**src/rtl/idct_1d_seq.sv**
```systemverilog
// 8-point 1-D inverse DCT, sequential.
// X0..X7 stream in, then one multiply-accumulate unit builds each x[n]
// over 8 cycles. x0..x7 stream out with out_last marking x7.
// Data is Q11.4. The cosine table holds 0.5*cos(m*pi/16) in Q0.15.
`timescale 1ns/1ps

module idct_1d_seq #(
  parameter int DW   = 16,
  parameter int CW   = 16,
  parameter int ACCW = 36
) (
  input  logic          clk,
  input  logic          rst_n,
  input  logic          tbl_wr_en,
  input  logic [2:0]    tbl_wr_addr,
  input  logic [CW-1:0] tbl_wr_data,
  input  logic          in_valid,
  output logic          in_ready,
  input  logic [DW-1:0] in_data,
  output logic          out_valid,
  input  logic          out_ready,
  output logic [DW-1:0] out_data,
  output logic          out_last,
  output logic          busy
);

  typedef enum logic [1:0] {
    S_LOAD = 2'd0,
    S_MAC  = 2'd1,
    S_OUT  = 2'd2
  } state_e;

  state_e                 state_q;
  logic [2:0]             k_q;
  logic [2:0]             n_q;
  logic [2:0]             j_q;
  logic signed [ACCW-1:0] acc_q;
  logic signed [ACCW-1:0] acc_d;
  logic [DW-1:0]          x_q   [8];
  logic [CW-1:0]          tbl_q [8];
  logic [DW-1:0]          out_data_q;
  logic                   out_valid_q;
  logic                   out_last_q;
  logic                   in_ready_q;
  logic                   busy_q;

  logic [4:0]             m_raw;
  logic [5:0]             m_fold;
  logic [2:0]             t_idx;
  logic                   w_zero;
  logic                   w_neg;
  logic signed [CW:0]     t_ext;
  logic signed [CW:0]     w;
  logic signed [DW+CW:0]  prod;

  wire in_fire = in_valid && in_ready_q;

  // Cosine weight for the current (j, n) pair, then the MAC step.
  // NOTE: combinational logic uses blocking '=' and gives every signal a default first, so no latch can be inferred.
  always_comb begin
    w_zero = 1'b0;
    w_neg  = 1'b0;
    t_idx  = 3'd0;
    // Angle index m = (2n+1)*j mod 32, folded into 0..16 (cos is even about 0 and 2*pi).
    m_raw  = 5'({3'b000, n_q, 1'b1} * {4'b0000, j_q});
    m_fold = (m_raw > 5'd16) ? (6'd32 - {1'b0, m_raw}) : {1'b0, m_raw};
    // cos(pi/2) is zero; past pi/2 the cosine mirrors with a sign flip.
    if (m_fold == 6'd8) begin
      w_zero = 1'b1;
    end else if (m_fold > 6'd8) begin
      w_neg = 1'b1;
      t_idx = 3'(6'd16 - m_fold);
    end else begin
      t_idx = m_fold[2:0];
    end
    t_ext = $signed({tbl_q[t_idx][CW-1], tbl_q[t_idx]});
    w     = w_zero ? '0 : (w_neg ? -t_ext : t_ext);
    prod  = (DW+CW+1)'($signed(x_q[j_q])) * (DW+CW+1)'(w);
    // j == 0 starts a fresh sum for the next output sample.
    acc_d = (j_q == 3'd0) ? ACCW'(prod) : (acc_q + ACCW'(prod));
  end

  // Cosine table: writable in any state, defaults restored on reset.
  always_ff @(posedge clk or negedge rst_n) begin
    if (!rst_n) begin
      tbl_q[0] <= CW'(16'h2D41);
      tbl_q[1] <= CW'(16'h3EC5);
      tbl_q[2] <= CW'(16'h3B21);
      tbl_q[3] <= CW'(16'h3536);
      tbl_q[4] <= CW'(16'h2D41);
      tbl_q[5] <= CW'(16'h238E);
      tbl_q[6] <= CW'(16'h187D);
      tbl_q[7] <= CW'(16'h0C7C);
    end else if (tbl_wr_en) begin
      tbl_q[tbl_wr_addr] <= tbl_wr_data;
    end
  end

  // Coefficient buffer: captures X[k] on each input handshake.
  // NOTE: this buffer has no reset; every entry is rewritten before the MAC phase reads it.
  always_ff @(posedge clk) begin
    if (in_fire) begin
      x_q[k_q] <= in_data;
    end
  end

  // Control FSM with registered stream outputs.
  // NOTE: sequential state uses non-blocking '<=' so every register samples pre-edge values.
  always_ff @(posedge clk or negedge rst_n) begin
    if (!rst_n) begin
      state_q     <= S_LOAD;
      k_q         <= 3'd0;
      n_q         <= 3'd0;
      j_q         <= 3'd0;
      acc_q       <= '0;
      in_ready_q  <= 1'b1;
      out_valid_q <= 1'b0;
      out_data_q  <= '0;
      out_last_q  <= 1'b0;
      busy_q      <= 1'b0;
    end else begin
      unique case (state_q)
        S_LOAD: begin
          if (in_fire) begin
            k_q <= k_q + 3'd1;
            if (k_q == 3'd7) begin
              state_q    <= S_MAC;
              n_q        <= 3'd0;
              j_q        <= 3'd0;
              in_ready_q <= 1'b0;
              busy_q     <= 1'b1;
            end
          end
        end
        S_MAC: begin
          acc_q <= acc_d;
          j_q   <= j_q + 3'd1;
          if (j_q == 3'd7) begin
            state_q     <= S_OUT;
            out_data_q  <= DW'(acc_d >>> 15);
            out_valid_q <= 1'b1;
            out_last_q  <= (n_q == 3'd7);
          end
        end
        S_OUT: begin
          if (out_ready) begin
            out_valid_q <= 1'b0;
            out_last_q  <= 1'b0;
            if (n_q == 3'd7) begin
              state_q    <= S_LOAD;
              k_q        <= 3'd0;
              in_ready_q <= 1'b1;
              busy_q     <= 1'b0;
            end else begin
              state_q <= S_MAC;
              n_q     <= n_q + 3'd1;
              j_q     <= 3'd0;
            end
          end
        end
        default: begin
          state_q <= S_LOAD;
        end
      endcase
    end
  end

  assign in_ready  = in_ready_q;
  assign out_valid = out_valid_q;
  assign out_data  = out_data_q;
  assign out_last  = out_last_q;
  assign busy      = busy_q;

endmodule

```
**config.mk**
```make
export PLATFORM = asap7
export DESIGN_NAME = idct_1d_seq
export DESIGN_NICKNAME = d
export VERILOG_FILES = /design/src/rtl/idct_1d_seq.sv
export SDC_FILE = /design/constraint.sdc
export NUM_CORES = 1
export LEC_CHECK = 0
export BUFFER_PORTS_ARGS = -buffer_cell BUFx2_ASAP7_75t_R
export CAP_MARGIN = 20
export CORE_ASPECT_RATIO = 1.75
export CORE_MARGIN = 2.5
export CORE_UTILIZATION = 40
export CORNER = BC
export CTS_BUF_LIST = BUFx4_ASAP7_75t_R BUFx8_ASAP7_75t_R BUFx16f_ASAP7_75t_R
export DETAILED_ROUTE_END_ITERATION = 10
export PLACE_DENSITY = 0.66
export SLEW_MARGIN = 25
export SYNTH_ARGS = -nofsm -noshare
export SYNTH_HDL_FRONTEND = slang
export SYNTH_SLANG_ARGS = --single-unit
```
**constraint.sdc**
```tcl
# times in ps, capacitances in fF
create_clock -name clk -period 2670 [get_ports clk]
set_input_delay 133.5 -clock clk [delete_from_list [all_inputs] [get_ports clk]]
set_output_delay 133.5 -clock clk [all_outputs]
set_load 2 [all_outputs]
```
==> results of run 1 <==
==> cell type report <==
type | instances | area (um2)
fill | 5297 | 597
multi-input combinational | 2381 | 271
sequential | 318 | 109
inverter | 502 | 22.0
tap | 314 | 9.16
tie | 190 | 8.31
timing repair buffer | 83 | 8.06
clock buffer | 22 | 5.82
clock inverter | 8 | 1.40
==> synth_stat cells, types with 25 or more instances <==
master and n:
OR2x2 74, BUFx2 189, XOR2x2 67, NOR2x1 264
MAJx2 46, INVx1 501, OAI21x1 43, AOI21x1 48
AND3x1 103, OA211x2 115, OR3x1 88, AND2x2 253
XNOR2x2 121, FAx1 242, DFFASRHQNx1 190, OA21x2 148
OR4x1 25, AO21x1 311, NAND2x1 273, DFFHQNx1 128
==> path summary, 6_finish.rpt <==
| check | startpoint | to | slack (ps) | cells after the start |
|---|---|---|---|---|
| worst max register to register | j_q[1] | acc_q[30] | 1015 | 49 |
| min in group asynchronous | rst_n | acc_q[10] | 68 | 1 |
| max in group asynchronous | rst_n | tbl_q[56] | 2440 | 3 |
| worst min register to register | tbl_q[112] | tbl_q[112] | 39 | 1 |
| worst min-delay path | tbl_q[112] | tbl_q[112] | 39 | 1 |
| worst max-delay path | j_q[1] | acc_q[30] | 1015 | 49 |
==> routing by layer <==
metal	wire length, um	up-vias	GRT usage	part of all wire
M6	0	0	0	0
M7	0	-	0	0
M1	-	10400	-	-
M4	607	87	0.0127	0.070
M3	5100	1101	0.183	0.59
M2	2810	16100	0.144	0.32
M5	184	0	0.0118	0.021
==> metrics by stage <==
stage / hold slack (ps) / cell area [um2]
floorplan: 36.6 / 426
global placement: 39.3 / 425
detailed placement: 39.6 / 425
CTS: 39.8 / 433
global route: 40.7 / 435
finish: 39.1 / 435
==> state kept, by name, summed over array words and instances (netlist names) <==
name / cells
tbl_q: 128
x_q: 128
acc_q: 31
out_data: 16
j_q: 3
k_q: 3
n_q: 3
state_q: 2
busy: 1
in_ready: 1
out_last: 1
out_valid: 1
==> worst max-delay path, delay by kind of cell (launching register included) <==
kind / cells / cell delay, ps
xor gates and xnor gates: 4 / 162
adders and majority gates: 13 / 543
AOI/OAI and AO/OA: 11 / 197
and+or+nand+nor: 18 / 542
DFF: 1 / 129
buffers and inverters: 3 / 42
==> cell families (layout without fill, tap and decap cells) <==
logic type,Yosys count,after routing
and+or+nand+nor,1140,1140
AOI/OAI and AO/OA,760,760
buffers and inverters,703,615
DFF,318,318
adders and majority gates,288,288
xor gates and xnor gates,193,193
other,1,190
==> reports/qor.csv, run 1 <==
stage;metric;value;unit
critical_path;startpoint types;register;
sta;Max Clk Rate;604;MHz
yosys;synth warn;1;
critical_path;crit path DAT;1711;ps
yosys;leading area contributor after synthesis;DFFASRHQNx1;
yosys;Distinct cells, synth;52;
clocking;total clock sinks;318;
grt;vias in the first global route;26100;
floorplan;io pins;60;
sta;Hold Violations, Final;0;
yosys;largest family of logic cells by synthesized area;simple AND/OR/NAND/NOR gates;
yosys;post-synthesis instance area;417;um2
sta;Slew headroom;0.160;
sta;fin crit period;1655;ps
flow_run;max-cap violations;0;
critical_path;Worst path most repeated cell;FAx1;
yosys;Primary FF master, synth;DFFASRHQNx1;
finish;share of post-route cells with drive strength above 1;0.281;
floorplan;die width;29.4;um
yosys;Yosys top cell area share;0.173;
placed_design;DP Cell Count;3776;
clocking;Post-CTS Resized;0;
critical_path;WP data required;2726;ps
clocking;Num CTS Buffers;17;
grt;largest net degree at the start of global routing;120;
hold_path;Hold Crit Class;register to register;
yosys;simple-gate portion of the synthesized area;0.245;
critical_path;Max Fanout on Critical Path;39;
yosys;post-synthesis area per instance;0.123;um2
sta;skew final;10.0;ps
yosys;sequential share of the synthesized area;0.262;
finish;ANT cells;0;
finish;most frequent cells in the layout;INVx1, AO21x1, NAND2x1;
finish;most common cell after layout, fill and taps aside;INVx1;
clocking;Hold Buf Count CTS;0;
yosys;Yosys reg bits;318;
critical_path;Worst Setup End Kind;register;
placed_design;# port buffers;59;
clocking;CTS max path bufs;3;
yosys;Synth Instances;3403;
yosys;Adder-Cell Fraction of Synth Area;0.133;
clocking;H-tree depth;1;
grt;first-pass GRT wire length;13600;um
yosys;post-synthesis compound-gate area fraction;0.196;
floorplan;FP Rows;157;
finish;final core utilization;0.421;
grt;GRT Util Overall;0.0739;
routing;post-DR wirelength/cell;2.28;um
sta;fin crit share;0.620;
yosys;synth top area cells;DFFASRHQNx1, FAx1, DFFHQNx1, AO21x1, NAND2x1;
clocking;Clk pin slew, worst setup/hold paths;21;ps
sta;setup TNS;0;ps
clocking;clock root buffer;BUFx8;
finish;Final Non-Filler Cells;3818;
grt;remaining global-route overflow;0;
outcome;status;finished clean;
critical_path;CP max-delay cell;DFFASRHQNx1;
yosys;Post-synth ARST share;0.597;
yosys;XOR/XNOR share of the synthesized area;0.0743;
routing;DRC;0;
routing;Routed WL;8700;um
finish;Synth-to-Final Area Change;4.20;%
sta;Slew Viols, Final;0;
placed_design;worst slack, placed;1022;ps
placed_design;gp weighted congestion;0.563;
sta;setup repair after global routing missed its margin;false;
floorplan;Die H;47.7;um
routing;post-route antenna net violation count;0;
floorplan;CORE AREA;0.00103;mm2
sta;worst-margin pin slew;269;ps
critical_path;crit path kind;register to register;
routing;drt first pass iters;4;
routing;vias per cell;7.26;
routing;via count;27700;
clocking;Setup Buffers After CTS;0;
sta;Setup WS post-layout;1015;ps
clocking;TritonCTS clock tree;done;
clocking;Skew-Pair Late Insertion Delay;74;ps
placed_design;DPL Wire Length;6500;um
routing;initial detailed-routing violation count;627;
floorplan;DIE AREA;0.00140;mm2
floorplan;initial core utilization;0.404;
sta;# setup viols final;0;
critical_path;Crit path largest cell delay;129;ps
finish;nets;3775;
Power of run 1 is left out: the tool's default activity adds up to more than one toggle a clock period on the data nets, which glitch-free logic cannot reach.
==> run 2, diff against run 1 <==
==> constraint.sdc (replaced) <==
# times in ps, capacitances in fF
create_clock -name clk -period 1730 [get_ports clk]
set_input_delay 86.5 -clock clk [delete_from_list [all_inputs] [get_ports clk]]
set_output_delay 86.5 -clock clk [all_outputs]
set_load 2 [all_outputs]
==> run 2 against run 1 <==
  * Core utilization up 0.13 points
  * Clock-buffer cell count down 2
  * Largest cell class unchanged
  * Hold slack worse by 18 ps
  * Maximum frequency up 5.0%
  * First-iteration DRC count down 16%
  * Design area up 0.31%
  * Worst setup slack worse by 860 ps
  * Critical path depth up 3
==> reports/qor.csv, run 2 (same netlist as run 1, synthesis figures left out) <==
stage;metric;value;unit
finish;nets;3783;
sta;Hold Violations, Final;0;
grt;remaining global-route overflow;0;
finish;ANT cells;0;
critical_path;Crit path largest cell delay;103;ps
sta;setup repair after global routing missed its margin;false;
grt;first-pass GRT wire length;13700;um
outcome;status;finished clean;
placed_design;placed cell areas;425;um2
finish;Regs by FF count;tbl_q (128), x_q (128), acc_q (31);
routing;post-DR wirelength/cell;2.27;um
flow_run;max-cap violations;0;
sta;# setup viols final;0;
finish;Synth-to-Final Area Change;4.52;%
routing;Routed WL;8690;um
critical_path;crit path DAT;1632;ps
routing;vias per cell;7.25;
floorplan;initial core utilization;0.404;
critical_path;WP data required;1785;ps
floorplan;DIE AREA;0.00140;mm2
critical_path;Worst path most repeated cell;FAx1;
finish;most frequent cells in the layout;INVx1, AO21x1, NAND2x1;
placed_design;DP Cell Count;3775;
routing;via count;27700;
finish;most common cell after layout, fill and taps aside;INVx1;
critical_path;CP max-delay cell;FAx1;
finish;Final Non-Filler Cells;3826;
clocking;total clock sinks;318;
sta;Max Clk Rate;634;MHz
floorplan;io pins;60;
clocking;H-tree depth;1;
grt;GRT Util Overall;0.0739;
grt;largest net degree at the start of global routing;143;
placed_design;DPL Wire Length;6520;um
hold_path;Hold Crit Class;input pin to async pin;
routing;initial detailed-routing violation count;526;
sta;Slew headroom;0.285;
clocking;Hold Buf Count CTS;0;
critical_path;Max Fanout on Critical Path;30;
sta;skew final;9.35;ps
finish;final core utilization;0.423;
routing;drt first pass iters;6;
critical_path;Worst Setup End Kind;register;
grt;vias in the first global route;26400;
sta;fin crit period;1576;ps
floorplan;CORE AREA;0.00103;mm2
clocking;Clk pin slew, worst setup/hold paths;18;ps
sta;fin crit share;0.911;
sta;setup TNS;0;ps
finish;share of post-route cells with drive strength above 1;0.282;
floorplan;FP Rows;157;
clocking;Post-CTS Resized;0;
routing;DRC;0;
clocking;clock root buffer;BUFx8;
clocking;TritonCTS clock tree;done;
critical_path;startpoint types;register;
clocking;Setup Buffers After CTS;0;
routing;post-route antenna net violation count;0;
sta;worst-margin pin slew;229;ps
clocking;Num CTS Buffers;17;
critical_path;crit path kind;register to register;
floorplan;die width;29.4;um
placed_design;# port buffers;59;
finish;Finished Cell Area;436;um2
sta;Slew Viols, Final;0;
floorplan;Die H;47.7;um
placed_design;gp weighted congestion;0.577;
clocking;Skew-Pair Late Insertion Delay;73;ps
clocking;CTS max path bufs;3;
## run 2: cell types whose count changed in the layout (fill, tap and decap cells not counted), sizes merged
| cell | change |
|---|---|
| BUF | +6 |
| INV | +2 |
## run 2: per-stage QoR
step,worst slack [ps],hold WS [ps]
final,154,21.0
after floorplan,60.1,36.6
after global placement,174,38.0
after global routing,78.6,18.1
after CTS,157,17.3
after detailed placement,159,38.4
## run 2: worst paths after layout
path	from	endpoint	slack, ps	depth (start not counted)
worst max-delay path	j_q[1]	acc_q[30]	154	52
max in group asynchronous	rst_n	in_ready	1472	4
min in group clk	out_ready	state_q[1]	29	2
worst max register to register	j_q[1]	acc_q[30]	154	52
worst min-delay path	rst_n	acc_q[7]	21	1
worst min register to register	tbl_q[112]	tbl_q[112]	39	1
## run 2: cell type report
cell class / instances / area, um2
clock buffers: 20 / 5.39
clock inverters: 10 / 1.63
fillers: 5250 / 596
inverters: 502 / 22.0
multi-input cells: 2381 / 271
flip-flops and latches: 318 / 109
well taps: 314 / 9.16
tie cells: 190 / 8.31
repair buffers: 91 / 9.58
## run 2: worst max-delay path: cells and delay by family (launching register included)
family / cells / cell delay [ps]
adders and majority gates: 13 / 515
AOI/OAI and AO/OA: 9 / 164
xor gates and xnor gates: 4 / 162
and+or+nand+nor: 19 / 488
DFF: 1 / 81
buffers and inverters: 7 / 123
## run 2: layer usage
metal / GRT usage / vias up / share of wire / wire length [um]
M5: 0.0142 / 0 / 0.026 / 225
M1: - / 10400 / - / -
M7: 0 / - / 0 / 0
M2: 0.141 / 16100 / 0.32 / 2780
M6: 0 / 0 / 0 / 0
M3: 0.183 / 1138 / 0.58 / 5050
M4: 0.0130 / 130 / 0.072 / 628
Power of run 2 is left out for the same reason.
==> run 3, diff against run 2 <==
--- a/config.mk
+++ b/config.mk
@@ -9,11 +9,11 @@
 export CAP_MARGIN = 20
 export CORE_ASPECT_RATIO = 1.75
 export CORE_MARGIN = 2.5
-export CORE_UTILIZATION = 40
+export CORE_UTILIZATION = 37
 export CORNER = BC
 export CTS_BUF_LIST = BUFx4_ASAP7_75t_R BUFx8_ASAP7_75t_R BUFx16f_ASAP7_75t_R
 export DETAILED_ROUTE_END_ITERATION = 10
-export PLACE_DENSITY = 0.66
+export PLACE_DENSITY = 0.63
 export SLEW_MARGIN = 25
 export SYNTH_ARGS = -nofsm -noshare
 export SYNTH_HDL_FRONTEND = slang
==> run 3 against run 2 <==
  * First-iteration DRC count grew 25%
  * Design area grew 0.66%
  * Sequential share of layout area shrank 0.16 points
  * Non-clock buffer count grew 2
  * Core utilization shrank 2.9 points
  * Worst setup slack lost 15 ps
  * Die area grew 7.0%
  * Via count shrank 0.27%
  * Global-route usage shrank 0.39 points
  * Routed wire length grew 2.6%
  * Critical path depth shrank 2
  * Critical endpoint unchanged
  * Highest routed layer is now M7
==> reports/qor.csv, run 3 (same netlist as run 1, synthesis figures left out) <==
stage;metric;value;unit
sta;Slew headroom;0.302;
critical_path;WP data required;1777;ps
floorplan;CORE AREA;0.00111;mm2
clocking;TritonCTS clock tree;done;
hold_path;Worst Hold End;tbl_q[113];
clocking;Skew-Pair Late Insertion Delay;64;ps
floorplan;io pins;60;
grt;first-pass GRT wire length;13800;um
clocking;total clock sinks;318;
placed_design;DP Cell Count;3878;
finish;Finished Cell Area;439;um2
routing;DRC;0;
clocking;CTS max path bufs;3;
critical_path;R2R Path End;acc_q[30];
sta;fin crit period;1591;ps
grt;vias in the first global route;26100;
routing;Routed WL;8910;um
sta;Max Clk Rate;628;MHz
routing;post-DR wirelength/cell;2.27;um
critical_path;R2R cell count;50;
floorplan;DIE AREA;0.00150;mm2
floorplan;initial core utilization;0.375;
floorplan;Die H;49.4;um
critical_path;Max Fanout on Critical Path;32;
sta;fin crit share;0.920;
routing;post-route antenna net violation count;0;
outcome;status;finished clean;
finish;Final Non-Filler Cells;3922;
hold_path;WHS Path Cells;1;
placed_design;# port buffers;59;
critical_path;CP max-delay cell;FAx1;
clocking;Setup Buffers After CTS;0;
routing;drt first pass iters;4;
flow_run;max-cap violations;0;
clocking;H-tree depth;1;
critical_path;reg2reg start;n_q[0];
clocking;Num CTS Buffers;17;
critical_path;Crit path largest cell delay;105;ps
sta;Hold Violations, Final;0;
sta;# setup viols final;0;
finish;Regs by FF count;tbl_q (128), x_q (128), acc_q (31);
critical_path;CP bufs+invs;4;
routing;via count;27700;
placed_design;DPL Wire Length;6620;um
finish;share of post-route cells with drive strength above 1;0.283;
hold_path;Hold Crit Class;register to register;
clocking;Clk pin slew, worst setup/hold paths;16;ps
critical_path;Worst path most repeated cell;FAx1;
critical_path;Worst Setup End Kind;register;
routing;vias per cell;7.05;
clocking;Post-CTS Resized;0;
critical_path;startpoint types;register;
critical_path;CP top delay family;adder cells;
finish;most frequent cells in the layout;INVx1, AO21x1, NAND2x1;
finish;most common cell after layout, fill and taps aside;INVx1;
finish;Synth-to-Final Area Change;5.21;%
sta;setup repair after global routing missed its margin;false;
routing;initial detailed-routing violation count;658;
sta;worst-margin pin slew;223;ps
sta;skew final;9.00;ps
placed_design;gp weighted congestion;0.593;
sta;Slew Viols, Final;0;
critical_path;crit path kind;register to register;
grt;largest net degree at the start of global routing;131;
floorplan;FP Rows;163;
finish;nets;3785;
clocking;clock root buffer;BUFx16f;
floorplan;die width;30.4;um
hold_path;Min-Delay Startpoint;tbl_q[113];
finish;ANT cells;0;
grt;GRT Util Overall;0.0701;
critical_path;internal reg-to-reg setup slack;139;ps
clocking;Hold Buf Count CTS;0;
critical_path;crit path DAT;1638;ps
grt;remaining global-route overflow;0;
placed_design;placed cell areas;429;um2
sta;setup TNS;0;ps
## run 3: worst reg2reg max path: cells and delay by family (launching register included)
kind | cells | stage delay, ps
buf+inv | 4 | 88
flops | 1 | 74
fa+ha+maj | 13 | 544
compound gates | 11 | 198
simple gates | 18 | 510
xor+xnor | 4 | 164
## run 3: how the worst max path moves through the flow
stage,from,endpoint,depth (start not counted)
final,n_q[0],acc_q[30],50
after CTS,n_q[0],acc_q[30],50
after floorplan,j_q[1],acc_q[30],66
after detailed placement,n_q[0],acc_q[30],50
after global routing,n_q[0],acc_q[30],52
after global placement,n_q[0],acc_q[30],52
## run 3: layer usage
layer	track usage	wire, um	vias to the layer above
M7	0.00121	17	-
M6	0.0000405	0	4
M5	0.0157	269	4
M4	0.0118	594	150
M3	0.172	5140	1092
M2	0.133	2890	16000
M1	-	-	10400
## run 3: final cells by class
class                      instances  area [um2]
multi-input combinational       2381         271
fill                            5667         675
timing repair buffer              93        8.82
sequential                       318         109
clock buffer                      21        6.15
inverter                         502        22.0
tap                              408        11.9
tie                              190        8.31
clock inverter                     9        1.78
## run 3: metrics by stage
stage                     hold WS, ps  setup slack, ps  utilization
after floorplan                  36.6             60.1            -
after global placement           37.9              154        0.385
after detailed placement         38.3              143        0.385
after CTS                        27.4              139        0.392
after global routing             34.8             76.0        0.394
final                            38.1              139        0.394
Power of run 3 is left out for the same reason.
